File: config.mk
export PLATFORM = ihp-sg13g2
export DESIGN_NAME = mips_alu_hilo_sched
export DESIGN_NICKNAME = d
export VERILOG_FILES = /design/src/rtl/mips_alu_hilo_sched_pkg.sv /design/src/rtl/mips_alu_hilo_sched_lat_cnt.sv /design/src/rtl/mips_alu_hilo_sched.sv
export SDC_FILE = /design/constraint.sdc
export NUM_CORES = 1
export LEC_CHECK = 0
export ABC_AREA = 1
export BUFFER_PORTS_ARGS = -buffer_cell sg13g2_buf_2
export CAP_MARGIN = 20
export CORE_MARGIN = 20
export CORE_UTILIZATION = 30
export CTS_CLUSTER_SIZE = 5
export DETAILED_ROUTE_END_ITERATION = 16
export GPL_TIMING_DRIVEN = 0
export HOLD_SLACK_MARGIN = 0.12
export PLACE_DENSITY_LB_ADDON = 0.25
export SLEW_MARGIN = 20
export SYNTH_ARGS = -nofsm -noshare
export SYNTH_HDL_FRONTEND = slang
export SYNTH_SLANG_ARGS = --single-unit
File: constraint.sdc
create_clock -name clk -period 1.2 [get_ports clk]
set_input_delay 0.06 -clock clk [delete_from_list [all_inputs] [get_ports clk]]
set_output_delay 0.06 -clock clk [all_outputs]
set_load 0.03 [all_outputs]
File: src/rtl/mips_alu_hilo_sched_pkg.sv
// Shared definitions for the HI/LO multiply/divide issue controller:
// ALU function codes, scheduler state encoding and op-class helpers.
package mips_alu_hilo_sched_pkg;

    localparam int FUNC_W = 4;

    typedef enum logic [FUNC_W-1:0] {
        F_ADD  = 4'd0,
        F_SUB  = 4'd1,
        F_AND  = 4'd2,
        F_OR   = 4'd3,
        F_XOR  = 4'd4,
        F_SLT  = 4'd5,
        F_SLL  = 4'd6,
        F_SRL  = 4'd7,
        F_MULU = 4'd8,
        F_MULS = 4'd9,
        F_DIVU = 4'd10,
        F_DIVS = 4'd11,
        F_MTHI = 4'd12,
        F_MTLO = 4'd13,
        F_MFHI = 4'd14,
        F_MFLO = 4'd15
    } alu_func_t;

    typedef enum logic [1:0] {
        S_IDLE = 2'd0,
        S_RUN  = 2'd1,
        S_WB   = 2'd2
    } sched_state_t;

    function automatic int max_int(input int a, input int b);
        return (a > b) ? a : b;
    endfunction

    function automatic logic is_md(input alu_func_t f);
        return (f == F_MULU) || (f == F_MULS) || (f == F_DIVU) || (f == F_DIVS);
    endfunction

    function automatic logic is_div(input alu_func_t f);
        return (f == F_DIVU) || (f == F_DIVS);
    endfunction

    function automatic logic is_mt(input alu_func_t f);
        return (f == F_MTHI) || (f == F_MTLO);
    endfunction

    function automatic logic is_mf(input alu_func_t f);
        return (f == F_MFHI) || (f == F_MFLO);
    endfunction

endpackage

File: src/rtl/mips_alu_hilo_sched_lat_cnt.sv
// Loadable down-counter timing the multi-cycle MUL/DIV latency.
// Ports:
//   clk, rst_n  clock, asynchronous active-low reset
//   load        load load_val (has priority over dec)
//   load_val    value to load
//   dec         decrement by one
//   value       current count
//   zero        value == 0
module mips_alu_hilo_lat_cnt #(
    parameter int CNT_W = 6
) (
    input  logic             clk,
    input  logic             rst_n,
    input  logic             load,
    input  logic [CNT_W-1:0] load_val,
    input  logic             dec,
    output logic [CNT_W-1:0] value,
    output logic             zero
);

    always_ff @(posedge clk or negedge rst_n) begin
        if (!rst_n) begin
            value <= '0;
        end else if (load) begin
            value <= load_val;
        end else if (dec) begin
            value <= value - 1'b1;
        end
    end

    assign zero = (value == '0);

endmodule

File: src/rtl/mips_alu_hilo_sched.sv
// Issue controller for the HI/LO multiply/divide path. Accepts one HI/LO-class
// op at a time, times MUL/DIV with a latency counter, generates HI/LO write
// strobes and back-pressures further HI/LO-class ops until writeback.
// Ports:
//   clk, rst_n   clock, asynchronous active-low reset
//   issue_valid  op presented by issue stage
//   issue_func   function code of presented op
//   flush        pipeline flush; aborts in-flight MUL/DIV
//   issue_ready  op accepted when issue_valid & issue_ready
//   unit_start   1-cycle pulse, MUL/DIV operands captured
//   unit_func    function of in-flight op
//   unit_abort   1-cycle pulse, in-flight op discarded
//   store_hi     write HI this cycle
//   store_lo     write LO this cycle
//   busy         state != IDLE
//   done         1-cycle pulse with MUL/DIV writeback
module mips_alu_hilo_sched
    import mips_alu_hilo_sched_pkg::*;
#(
    parameter int MUL_LAT = 4,
    parameter int DIV_LAT = 32,
    parameter int CNT_W   = $clog2(max_int(MUL_LAT, DIV_LAT)) + 1
) (
    input  logic              clk,
    input  logic              rst_n,
    input  logic              issue_valid,
    input  logic [FUNC_W-1:0] issue_func,
    input  logic              flush,
    output logic              issue_ready,
    output logic              unit_start,
    output logic [FUNC_W-1:0] unit_func,
    output logic              unit_abort,
    output logic              store_hi,
    output logic              store_lo,
    output logic              busy,
    output logic              done
);

    sched_state_t     state, state_nxt;
    alu_func_t        func;
    logic             f_md, f_mt, f_mf, f_hl;
    logic             accept_hl;
    logic             cnt_load, cnt_dec, cnt_zero;
    logic [CNT_W-1:0] cnt_load_val, cnt_value;

    assign func = alu_func_t'(issue_func);
    assign f_md = is_md(func);
    assign f_mt = is_mt(func);
    assign f_mf = is_mf(func);
    assign f_hl = f_md | f_mt | f_mf;

    // Non-HL ops always pass; HL ops only in IDLE and never alongside a flush.
    assign issue_ready = f_hl ? ((state == S_IDLE) && !flush) : 1'b1;
    assign accept_hl   = issue_valid && f_hl && issue_ready;
    assign busy        = (state != S_IDLE);

    // Loading LAT-2 and leaving RUN on zero puts WB exactly LAT cycles after accept.
    assign cnt_load_val = is_div(func) ? CNT_W'(DIV_LAT - 2) : CNT_W'(MUL_LAT - 2);

    always_ff @(posedge clk or negedge rst_n) begin
        if (!rst_n) begin
            state     <= S_IDLE;
            unit_func <= '0;
        end else begin
            state <= state_nxt;
            if (unit_start) begin
                unit_func <= issue_func;
            end
        end
    end

    always_comb begin
        state_nxt  = state;
        unit_start = 1'b0;
        unit_abort = 1'b0;
        store_hi   = 1'b0;
        store_lo   = 1'b0;
        done       = 1'b0;
        cnt_load   = 1'b0;
        cnt_dec    = 1'b0;
        case (state)
            S_IDLE: begin
                if (accept_hl && f_md) begin
                    unit_start = 1'b1;
                    cnt_load   = 1'b1;
                    state_nxt  = S_RUN;
                end else if (accept_hl && f_mt) begin
                    store_hi = (func == F_MTHI);
                    store_lo = (func == F_MTLO);
                end
            end
            S_RUN: begin
                if (flush) begin
                    unit_abort = 1'b1;
                    state_nxt  = S_IDLE;
                end else if (cnt_zero) begin
                    state_nxt = S_WB;
                end else begin
                    cnt_dec = (cnt_value != '0);
                end
            end
            S_WB: begin
                if (flush) begin
                    unit_abort = 1'b1;
                end else begin
                    store_hi = 1'b1;
                    store_lo = 1'b1;
                    done     = 1'b1;
                end
                state_nxt = S_IDLE;
            end
            default: state_nxt = S_IDLE;
        endcase
    end

    mips_alu_hilo_lat_cnt #(
        .CNT_W(CNT_W)
    ) u_lat_cnt (
        .clk      (clk),
        .rst_n    (rst_n),
        .load     (cnt_load),
        .load_val (cnt_load_val),
        .dec      (cnt_dec),
        .value    (cnt_value),
        .zero     (cnt_zero)
    );

endmodule
* Word level (Yosys, flattened, before mapping)
Index checks and enable logic that the tools add are counted.
** Cells by class
- Bitwise gates (word level) :: 2
- Reduce and logical (&&, ||, !) cells :: 19
- Muxes and demuxes :: 23
- $add $sub $neg :: 1
- Eq/ne operators :: 12
** Operators by type and width (count)
- 4-bit equality test (second input constant) :: 8
- 1-bit 2-to-1 mux :: 14
- 6-bit 2-to-1 mux :: 2
- 6-bit zero test :: 1
- 1-bit logical OR :: 6
- 2-bit 2-to-1 mux :: 3
- 6-bit nonzero test :: 1
- 6-bit by 1-bit subtractor with 6-bit output (second input constant) :: 1
- 1-bit logical AND :: 5
- 5-bit 2-to-1 mux :: 1
- 1-bit case mux with 2 select lines :: 2
- 2-bit case mux with 2 select lines :: 1
- 2-bit nonzero test :: 2
- 3-bit != test (second input constant) :: 1
- 2-bit by 1-bit equality test with 1-bit output (second input constant) :: 1
- 2-bit equality test (second input constant) :: 1
- 2-bit zero test :: 1
- 2-bit by 1-bit != test with 1-bit output (second input constant) :: 1
- 1-bit bitwise OR :: 2
- 2-bit AND reduction :: 1
- 2-bit OR reduction :: 1
- 1-bit zero test :: 1
** Word-level totals
- Register bits after elaboration :: 12
- Input port bits :: 8
- Logic and storage cells :: 60
- Output and inout bits :: 11

* Longest topological paths before layout
Gate-level depths: netlist of run 1.
- Depth in word-level cells :: 12
- Gate-level depth with buffers :: 9

* Hierarchy
Synthesis of run 1 repeated with hierarchy kept, for this count alone.
** Unflattened totals
- Cell total of the unflattened synthesis :: 88
- Area, all modules :: 1237.2 µm²
** Modules (own cells, without submodules)
- mips_alu_hilo_sched :: cells an instance 47, area an instance 620.5 µm², seq. area each 293.9 µm², times used 1
- mips_alu_hilo_lat_cnt :: cells an instance 41, area an instance 616.7 µm², seq. area each 293.9 µm², times used 1

* Least setup slack after synthesis of run 1
Ideal clock, no wire load.
- Path type :: register to register
- From :: register state[0]
- To :: register u_lat_cnt.value[2]
- Path slack :: 153 ps
- Arrival :: 929 ps
- Setup time :: 118 ps
- Buffers on the path :: 0
- Cell stages (with the launch flop) :: 10
- Cells stage by stage :: dfrbpq_1 -> inv_8 -> nand2_2 -> nor2_2 -> nand3_1 -> inv_4 -> nand2_2 -> nand2_1 -> nand2_1 -> nand2_1
** Between the ends
- Longest elaborated chain between the ends :: 8
- Elaborated cells between the ends (all ways) :: 11
- Those cells by class :: eq/ne (1); mux (5); reduce/logical (5)
** Ends and longest elaborated chain
- start: declaration :: line mips_alu_hilo_sched.sv:39 : sched_state_t state, state_nxt;
- start signal: assignment :: line mips_alu_hilo_sched.sv:65 : state <= state_nxt;
- 2-bit zero test (*)
- 1-bit logical AND :: line mips_alu_hilo_sched.sv:53 : assign issue_ready = f_hl ? ((state == S_IDLE) && !flush) : 1'b1;
- 1-bit 2-to-1 mux :: line mips_alu_hilo_sched.sv:53
- 1-bit logical AND :: line mips_alu_hilo_sched.sv:54 : assign accept_hl = issue_valid && f_hl && issue_ready;
- 1-bit logical AND :: line mips_alu_hilo_sched.sv:83 : if (accept_hl && f_md) begin
- 1-bit 2-to-1 mux
- 1-bit 2-to-1 mux (*)
- net unit_start :: line mips_alu_hilo_sched.sv:30 : output logic unit_start,
- 6-bit 2-to-1 mux or 2-bit nonzero test (tied branches)
- end signal: assignment :: line mips_alu_hilo_sched_lat_cnt.sv:25 : value <= load_val;
- end signal: assignment :: line mips_alu_hilo_sched_lat_cnt.sv:27 : value <= value - 1'b1;
- end: declaration :: line mips_alu_hilo_sched_lat_cnt.sv:17 : output logic [CNT_W-1:0] value,
Mark *: on every way through the listed nets, which the timed path passes. The rest lies on a longest branch.
A chain may end at the register's enable or synchronous reset.

* Worst setup path after layout of run 1
- From :: register state[0]
- To :: output unit_start
** Between the ends
- Longest elaborated chain between the ends :: 7
** Ends and longest elaborated chain
- 2-bit zero test (*) :: line mips_alu_hilo_sched.sv:53, mips_alu_hilo_sched.sv:81
- 1-bit logical AND :: line mips_alu_hilo_sched.sv:53
- 1-bit 2-to-1 mux :: line mips_alu_hilo_sched.sv:53
- 1-bit logical AND :: line mips_alu_hilo_sched.sv:54
- 1-bit logical AND :: line mips_alu_hilo_sched.sv:83
- 1-bit 2-to-1 mux :: line mips_alu_hilo_sched.sv:83
- 1-bit 2-to-1 mux (*) :: line mips_alu_hilo_sched.sv:81 : case (state)
- end: declaration :: line mips_alu_hilo_sched.sv:30
Every way passes the cells marked *; elsewhere a longest branch is shown, timed or not.

==> results.yml, run 1 <==
pwr:
  cellLeakagePower_nw: 153
  powerDensity_mw_per_mm2: 816
  finalPower_mw: 1.21
  ir_worst_vdd_v: 0.00673
timing:
  rsz0062_at_grt: "false"
  tightest_slew_ps: 228
  period_needed_ps: 1020
  drv_fanout: 0
  fmax_mhz: 978
  fin_tns_setup_ps: 0
  slew_viol_final: 0
  clock_skew_ps: 3.05
  setup_viol: 0
  maxSlewHeadroom_pct: 90.9
  hold_viol: 0
  fin_crit_sh_pct: 85.2
route:
  metal3RoutedLength_mm: 1.11
  wl_metal2_mm: 1.06
  dr_total_vias: 601
  via_per_inst: 5.37
  drt_iter0_drc: 32
  drcViolationCount: 0
  ant_nets: 0
  metal4WireLength_microns: 10
  wl_mm: 2.18
  wl_per_cell_microns: 19.5
  drtPass1Iterations: 4
  routed.top_layer: "Metal4"
worst_setup_path:
  worstSetupStartpointType: "flip-flop"
  r2r_slack_ps: 180
  reg2reg_from: "state[0]"
  crit_chain: "inv_8, nand2_2, nor2_2, nand3_1, buf_4, inv_4, buf_2"
  crit_family: "buffers and inverters"
  critPathKind: "reg2out"
  critPathRequiredTime_ps: 1140
  timing.critical_path.buf_inv: 4
  arrival_ps: 960
  crit_start: "state[0]"
  critPathMaxFanout: 6
  cpMaxStageDelayCell: "dfrbpq_1"
  cp-end-kind: "output port"
  cpPeakStageDelay_ps: 240
floorplanning:
  fp.dieH_microns: 104
  rows: 16
  dieArea_sq_mm: 0.0108
  die_w_microns: 104
  start_util_pct: 32.0
  ioPinCount: 19
  taps: 0
  coreArea_sq_mm: 0.00383
synthesis:
  netlist_area_sq_mm: 0.00123
  synth-simple-area-share_pct: 33.3
  muxShareOfSynthArea_pct: 0
  synth_nets: 93
  synth-seq-area-share_pct: 47.9
  synth_xor_xnor_area_share_pct: 3.55
  yosys_warnings: 1
  synth-compound-area-share_pct: 5.92
  synth_comb_area_leader: "simple AND/OR/NAND/NOR gates"
  ys_types: 19
  avgSynthCellArea_sq_um: 14.4
  ys_ff_latch: 12
  syn_inst: 85
cells_and_area:
  n_antenna_cell: 0
  fillerInstances: 252
  syn_to_final_growth_pct: 21.2
  drive_gt1_share_pct: 30.4
  postLayoutCellArea_sq_mm: 0.00149
  nets: 122
clocking:
  cts_buffers: 3
  h-tree-depth: 1
  cts_resized: 0
  cts_sinks: 12
  cts-root-buf: "buf_2"
  clk_latency_ps: 160
  clkTransAtPathRegs_ps: 70
  cts_max_path_buffers: 2
  tritoncts: "built"
status:
  outcome: "completed"
global_routing:
  antenna_found_initial: 0
  grt_usage_pct: 2.96
  grt_max_degree: 9
  gr-total-overflow: 0
  grt_pass1_vias: 650
  grt_pass1_wl_mm: 3.51
placed_design:
  io_buffers: 18
  dpl.hpwl_mm: 1.82
  place_area_sq_mm: 0.00141
  place.gp.congestion: 0.502
worst_hold_path:
  min_from: "flush"
  min_path_type: "in2reg"
job:
  maxCapViolCount: 0
-- logic make-up after synthesis --
| family | Yosys count |
|---|---|
| xor gates and xnor gates | 3 |
| AOI/OAI and AO/OA | 8 |
| DFF | 12 |
| buffers and inverters | 15 |
| and+or+nand+nor | 47 |
-- cells in the mapped netlist --
| library cell | count | area, sq um |
|---|---|---|
| nor2_2 | 1 | 10.9 |
| nand2_1 | 18 | 131 |
| nand2b_1 | 1 | 9.07 |
| buf_4 | 1 | 14.5 |
| nand2_2 | 6 | 65.3 |
| xnor2_1 | 3 | 43.5 |
| nor2_1 | 7 | 50.8 |
| o21ai_1 | 5 | 45.4 |
| nor3_1 | 1 | 9.07 |
| inv_4 | 2 | 21.8 |
| inv_8 | 1 | 18.1 |
| nor3_2 | 1 | 16.3 |
| dfrbpq_1 | 12 | 588 |
| nand3b_1 | 1 | 12.7 |
| nor2b_1 | 1 | 9.07 |
| nand3_1 | 8 | 72.6 |
| nand4_1 | 2 | 21.8 |
| a21oi_1 | 3 | 27.2 |
| inv_1 | 11 | 59.9 |
-- final cells by class --
| class | count | area (sq um) | share of cell area, % |
|---|---|---|---|
| inverters | 14 | 99.8 | 6.72 |
| plain buffers | 1 | 14.5 | 0.977 |
| multi-input cells | 58 | 524 | 35.3 |
| flip-flops and latches | 12 | 588 | 39.6 |
| repair buffers | 24 | 232 | 15.6 |
| clock buffers | 3 | 27.2 | 1.83 |
-- state kept, by name, summed over array words and instances (netlist names) --
name	flops
u_lat_cnt.value	6
state	2
unit_func	4
-- cell usage in the layout (no fill, tap or decap), types with 3 or more instances in the layout --
master,netlist,layout
a21oi_1,3,3
buf_1,0,3
buf_2,0,21
dfrbpq_1,12,12
inv_1,11,11
nand2_1,18,18
nand2_2,6,6
nand3_1,8,8
nor2_1,7,7
o21ai_1,5,5
xnor2_1,3,3
-- worst reg2reg max path, stage delays in order, from the launching register on --
cell	delay (ps)
dfrbpq_1	240
inv_8	30
nand2_2	60
nor2_2	70
nand3_1	120
buf_4	120
inv_4	40
nand2_2	80
nand2_1	50
nand2_1	60
nand2_1	40
-- power breakdown --
part / internal (mW) / switching [mW]
Clock: 0.0500 / 0.0769
Sequential: 0.669 / 0.0500
Combinational: 0.163 / 0.204
Total: 0.881 / 0.331
-- timing repair --
| item | CTS | global route |
|---|---|---|
| hold buffers | 2 | 0 |
| setup buffers | 1 | 0 |
| endpoints found under the setup margin | 4 | 0 |
| endpoints found under the hold margin | 2 | 0 |
-- final timing paths --
path                                 endpoint  depth (start not counted)
min reg2reg                      unit_func[2]                          1
min                                  state[1]                          4
max                                unit_start                          7
min in group asynchronous  u_lat_cnt.value[4]                          2
max in group asynchronous        unit_func[2]                          2
max reg2reg                u_lat_cnt.value[2]                         10
-- stage by stage --
stage                     setup WS, ps  std cells  hold slack, ps  utilization [%]
final                              177        112             153             38.8
after global routing              37.7        112             181             38.8
after CTS                          158        112             152             38.8
after detailed placement          1.06        106             267             36.8
after global placement             108        103             264             36.3
after floorplan                    153         85             157                -
-- metal layers --
metal / up-vias / global-route usage, %
Metal5: - / 0
Metal4: 0 / 0
Metal3: 2 / 5.31
Metal2: 267 / 6.69
Metal1: 332 / -
Note: power is estimated with default switching activity, not from simulation.
==> run 2, diff against run 1 <==
==> constraint.sdc (replaced) <==
create_clock -name clk -period 1.2 [get_ports clk]
set_input_delay 0.24 -clock clk [delete_from_list [all_inputs] [get_ports clk]]
set_output_delay 0.24 -clock clk [all_outputs]
set_load 0.03 [all_outputs]
==> results.yml, run 2 (synthesis gave the netlist of run 1 again) <==
status:
  outcome: "completed"
pwr:
  pwr-share-comb_pct: 30.0
  p_int_mw: 0.880
  p_seq_share_pct: 59.5
  switchingPower_mw: 0.331
  cellLeakagePower_nw: 153
  p_sw_share_pct: 27.3
  ir_worst_vdd_v: 0.00780
  p_clk_share_pct: 10.5
  powerDensity_mw_per_mm2: 824
clocking:
  cts-root-buf: "buf_2"
  h-tree-depth: 1
  ctsHoldBuffers: 0
  cts_buffers: 3
  tritoncts: "built"
  clk_latency_ps: 160
  cts_max_path_buffers: 2
  clkTransAtPathRegs_ps: 70
  cts_sinks: 12
floorplanning:
  taps: 0
  fp.dieH_microns: 104
  dieArea_sq_mm: 0.0108
  ioPinCount: 19
  die_w_microns: 104
  rows: 16
  coreArea_sq_mm: 0.00383
  start_util_pct: 32.0
worst_setup_path:
  r2r_cells: 9
  critPathRequiredTime_ps: 960
  cp-end-kind: "output port"
  timing.rr.end: "u_lat_cnt.value[2]"
  arrival_ps: 890
  reg2reg_from: "state[0]"
  worstSetupStartpointType: "flip-flop"
  r2r_slack_ps: 170
  critPathKind: "reg2out"
  critPathMaxFanout: 3
cells_and_area:
  drive_gt1_share_pct: 32.4
  largest_register_ff_count: 6
  reg_top3: "u_lat_cnt.value x6, unit_func x4, state x2"
  postLayoutCellArea_sq_mm: 0.00147
  regMostFlops: "u_lat_cnt.value"
  final_cell_mix: "buf_2 (20), nand2_1 (18), inv_1 (11), dfrbpq_1 (10), nand3_1 (8)"
  final_common_cell: "buf_2"
  n_antenna_cell: 0
  syn_to_final_growth_pct: 19.8
  fillerInstances: 256
  nets: 121
timing:
  tightest_slew_ps: 227
  slew_viol_final: 0
  maxSlewHeadroom_pct: 90.9
  drv_fanout: 0
  setup_viol: 0
  rsz0062_at_grt: "true"
  fin_crit_sh_pct: 94.4
  clock_skew_ps: 2.82
  fmax_mhz: 883
  setup_slack_ps: 66.9
  period_needed_ps: 1130
  hold_viol: 0
route:
  wl_per_cell_microns: 19.8
  dr_total_vias: 596
  metal4WireLength_microns: 19
  metal3RoutedLength_mm: 1.10
  via_per_inst: 5.37
  wl_metal2_mm: 1.09
  drtPass1Iterations: 4
  routed.top_layer: "Metal4"
  wl_mm: 2.20
  drt_iter0_drc: 31
  ant_nets: 0
  drcViolationCount: 0
job:
  maxCapViolCount: 0
global_routing:
  grt_usage_pct: 2.98
  gr-total-overflow: 0
  grt_pass1_vias: 648
  antenna_found_initial: 0
  grt_pass1_wl_mm: 3.54
  grt_max_degree: 9
placed_design:
  place.gp.congestion: 0.502
  io_buffers: 18
  place_area_sq_mm: 0.00141
  dpl.hpwl_mm: 1.82
  place_ws_ps: -27.0
worst_hold_path:
  whs_endpoint: "unit_func[1]"
  min_from: "issue_func[1]"
  whs_path_depth: 3
  min_path_type: "in2reg"
## run 2: cell count changes in the layout (fill, tap and decap cells not counted)
cell	previous run	this run
dfrbpq_1	12	10
dfrbpq_2	0	2
dlygate4sd3_1	2	0
buf_1	3	4
buf_2	21	20
buf_4	2	3
## run 2: critical path, stage by stage, from the launching register on
cell and delay [ps]:
dfrbpq_2 220, inv_8 30, nand2_2 60, nor2_2 70, nand3_1 100, o21ai_1 110, buf_2 140
## run 2: worst max path at each step
stage / from / endpoint / depth (start not counted)
global placement: issue_func[3] / u_lat_cnt.value[4] / 9
detailed placement: flush / u_lat_cnt.value[2] / 7
finish: state[0] / store_lo / 6
global route: state[1] / store_lo / 6
CTS: state[0] / store_lo / 6
floorplan: state[0] / u_lat_cnt.value[2] / 9
## run 2: timing repair
action | CTS | global route
endpoints found under the setup margin | 5 | 3
resized for setup | 0 | 3
endpoints found under the hold margin | 0 | 0
setup buffers | 2 | 0
pin swaps | 1 | 0
## run 2: area by class of cell
| class | instances | area, sq um | share of cell area [%] |
|---|---|---|---|
| Clock buffer | 3 | 27.2 | 1.85 |
| Timing Repair Buffer | 23 | 212 | 14.4 |
| Buffer | 1 | 14.5 | 0.988 |
| Inverter | 14 | 99.8 | 6.79 |
| Sequential cell | 12 | 591 | 40.2 |
| Multi-Input combinational cell | 58 | 524 | 35.7 |
## run 2: stage by stage
step / utilization (%) / cells / total power, mW / hold slack [ps] / setup TNS, ps
6_report: 38.4 / 111 / 1.21 / 279 / 0
5_1_grt: 38.4 / 111 / 1.29 / 278 / -8.33
4_1_cts: 38.1 / 111 / 1.22 / 275 / 0
3_5_place_dp: 36.8 / 106 / 1.09 / 267 / -92.2
3_3_place_gp: 36.3 / 103 / 1.08 / 264 / 0
2_1_floorplan: - / 85 / 1.01 / 269 / 0
## run 2: routing by layer
layer,vias up,track usage (%)
Metal5,-,0
Metal4,0,0
Metal3,6,5.35
Metal2,259,6.74
Metal1,331,-
## run 2: power groups by stage
stage                     Clock [mW]  Combinational, mW  Sequential, mW
final                          0.127              0.363           0.720
after global routing           0.144              0.418           0.728
after CTS                      0.132              0.367           0.718
after detailed placement           0              0.363           0.729
after global placement             0              0.355           0.730
after floorplan                    0              0.268           0.739
==> run 3, diff against run 2 <==
CORE_AREA = 20 20 83 86   (was unset)
CORE_MARGIN = unset   (was 20)
CORE_UTILIZATION = unset   (was 30)
DIE_AREA = 0 0 103 106   (was unset)
SETUP_SLACK_MARGIN = 0.5   (was unset)
TNS_END_PERCENT = 100   (was unset)
==> results.yml, run 3 (synthesis gave the netlist of run 1 again) <==
route:
  metal4WireLength_microns: 86
  wl_metal2_mm: 1.57
  dr_total_vias: 731
  drcViolationCount: 0
  wl_mm: 2.86
  via_per_inst: 5.38
  drt_iter0_drc: 46
  metal3RoutedLength_mm: 1.21
  ant_nets: 0
  wl_per_cell_microns: 21.1
  drtPass1Iterations: 4
timing:
  hold_viol: 0
  fin_crit_sh_pct: 92.9
  fin_tns_setup_ps: 0
  period_needed_ps: 1120
  clock_skew_ps: 4.45
  slew_viol_final: 0
  fmax_mhz: 897
  setup_viol: 0
  tightest_slew_ps: 236
  timing.hold.ws_ps: 277
  maxSlewHeadroom_pct: 90.6
  drv_fanout: 0
  rsz0062_at_grt: "true"
global_routing:
  antenna_found_initial: 0
  grt_pass1_wl_mm: 3.94
  grt_max_degree: 9
  gr-total-overflow: 0
  grt_usage_pct: 3.28
  grt_pass1_vias: 653
worst_setup_path:
  cp-end-kind: "output port"
  critPathMaxFanout: 2
  r2r_cells: 11
  crit_start: "state[0]"
  crit_chain: "inv_8, nand2_2, nor2_2, nand3_1, o21ai_1, buf_2"
  crit_end: "store_lo"
  cpPeakStageDelay_ps: 220
  timing.rr.end: "u_lat_cnt.value[2]"
  cpMaxStageDelayCell: "dfrbpq_2"
  reg2reg_from: "state[0]"
  critPathRequiredTime_ps: 960
  critPathKind: "reg2out"
  worstSetupStartpointType: "flip-flop"
  r2r_slack_ps: 200
  arrival_ps: 880
status:
  outcome: "completed"
pwr:
  p_clk_share_pct: 9.7
  finalPower_mw: 1.46
  p_sw_share_pct: 29.0
  ir_worst_vdd_v: 0.00585
  p_int_mw: 1.04
  cellLeakagePower_nw: 129
  powerDensity_mw_per_mm2: 712
  switchingPower_mw: 0.422
  pwr-share-comb_pct: 40.4
  p_seq_share_pct: 49.9
cells_and_area:
  n_antenna_cell: 0
  drive_gt1_share_pct: 45.6
  postLayoutCellArea_sq_mm: 0.00205
  nets: 145
  syn_to_final_growth_pct: 66.9
  regMostFlops: "u_lat_cnt.value"
  reg_top3: "u_lat_cnt.value x6, unit_func x4, state x2"
  largest_register_ff_count: 6
  final_common_cell: "buf_1"
  fillerInstances: 212
  utilization_pct: 54.2
  final_cell_mix: "buf_1 (22), nand2_2 (14), buf_2 (14), inv_1 (11)"
placed_design:
  dpl.hpwl_mm: 1.85
  place.gp.congestion: 0.499
  io_buffers: 18
  place_area_sq_mm: 0.00142
floorplanning:
  rows: 16
  ioPinCount: 19
  fp.dieH_microns: 106
  dieArea_sq_mm: 0.0109
  coreArea_sq_mm: 0.00377
  taps: 0
  die_w_microns: 103
  start_util_pct: 32.5
clocking:
  h-tree-depth: 1
  cts_max_path_buffers: 2
  tritoncts: "built"
  cts_buffers: 3
  cts_sinks: 12
  cts-root-buf: "buf_2"
  ctsHoldBuffers: 0
  clkTransAtPathRegs_ps: 70
  clk_latency_ps: 170
job:
  maxCapViolCount: 0
worst_hold_path:
  min_path_type: "in2reg"
[run 3: changes by cell type in the layout (fill, tap and decap cells not counted), sizes merged]
cell,change
buf,+25
[run 3: cell type report]
cell class / count / area [sq um] / area share, %
flip-flops and latches: 12 / 602 / 29.4
multi-input cells: 58 / 573 / 28.0
clock buffers: 4 / 34.5 / 1.68
repair buffers: 47 / 684 / 33.4
inverters: 14 / 107 / 5.23
plain buffers: 1 / 45.4 / 2.22
[run 3: worst min path at each step]
| stage | startpoint | to | slack, ps | depth (start not counted) |
|---|---|---|---|---|
| 2_1_floorplan | u_lat_cnt.value[5] | u_lat_cnt.value[5] | 270 | 2 |
| 3_3_place_gp | unit_func[2] | unit_func[2] | 260 | 1 |
| 3_5_place_dp | unit_func[2] | unit_func[2] | 270 | 1 |
| 4_1_cts | issue_func[0] | unit_func[0] | 270 | 3 |
| 5_1_grt | issue_func[1] | unit_func[1] | 280 | 3 |
| 6_report | issue_func[1] | unit_func[1] | 280 | 3 |
[run 3: what timing repair did]
item,in CTS,in global routing
setup endpoints to repair,22,23
pin swaps,5,14
gates resized for setup,23,31
setup buffers,13,13
hold endpoints to repair,0,0
[run 3: critical path: cells and delay by family (launching register included)]
kind                   cells  cell delay (ps)
buffers and inverters      2              170
AND/OR/NAND/NOR            3              210
flip-flops                 1              220
AO/OA/AOI/OAI              1              110
[run 3: power by group through the flow]
| stage | combinational [mW] | sequential (mW) | clock [mW] |
|---|---|---|---|
| 2_1_floorplan | 0.268 | 0.740 | 0 |
| 3_3_place_gp | 0.355 | 0.731 | 0 |
| 3_5_place_dp | 0.364 | 0.732 | 0 |
| 4_1_cts | 0.449 | 0.735 | 0.148 |
| 5_1_grt | 0.644 | 0.731 | 0.166 |
| 6_report | 0.589 | 0.727 | 0.142 |
[run 3: metrics by stage]
| stage | setup slack, ps | instances |
|---|---|---|
| 4_1_cts | 69.0 | 123 |
| 6_report | 84.7 | 136 |
| 3_5_place_dp | -65.1 | 106 |
| 5_1_grt | 9.33 | 136 |
| 2_1_floorplan | 167 | 85 |
| 3_3_place_gp | 69.7 | 103 |
[run 3: metal layers]
layer	track usage, %	share of wire (%)	vias up
Metal5	0	0	-
Metal4	0	3.0	0
Metal3	5.23	42	19
Metal2	8.37	55	332
Metal1	-	-	380
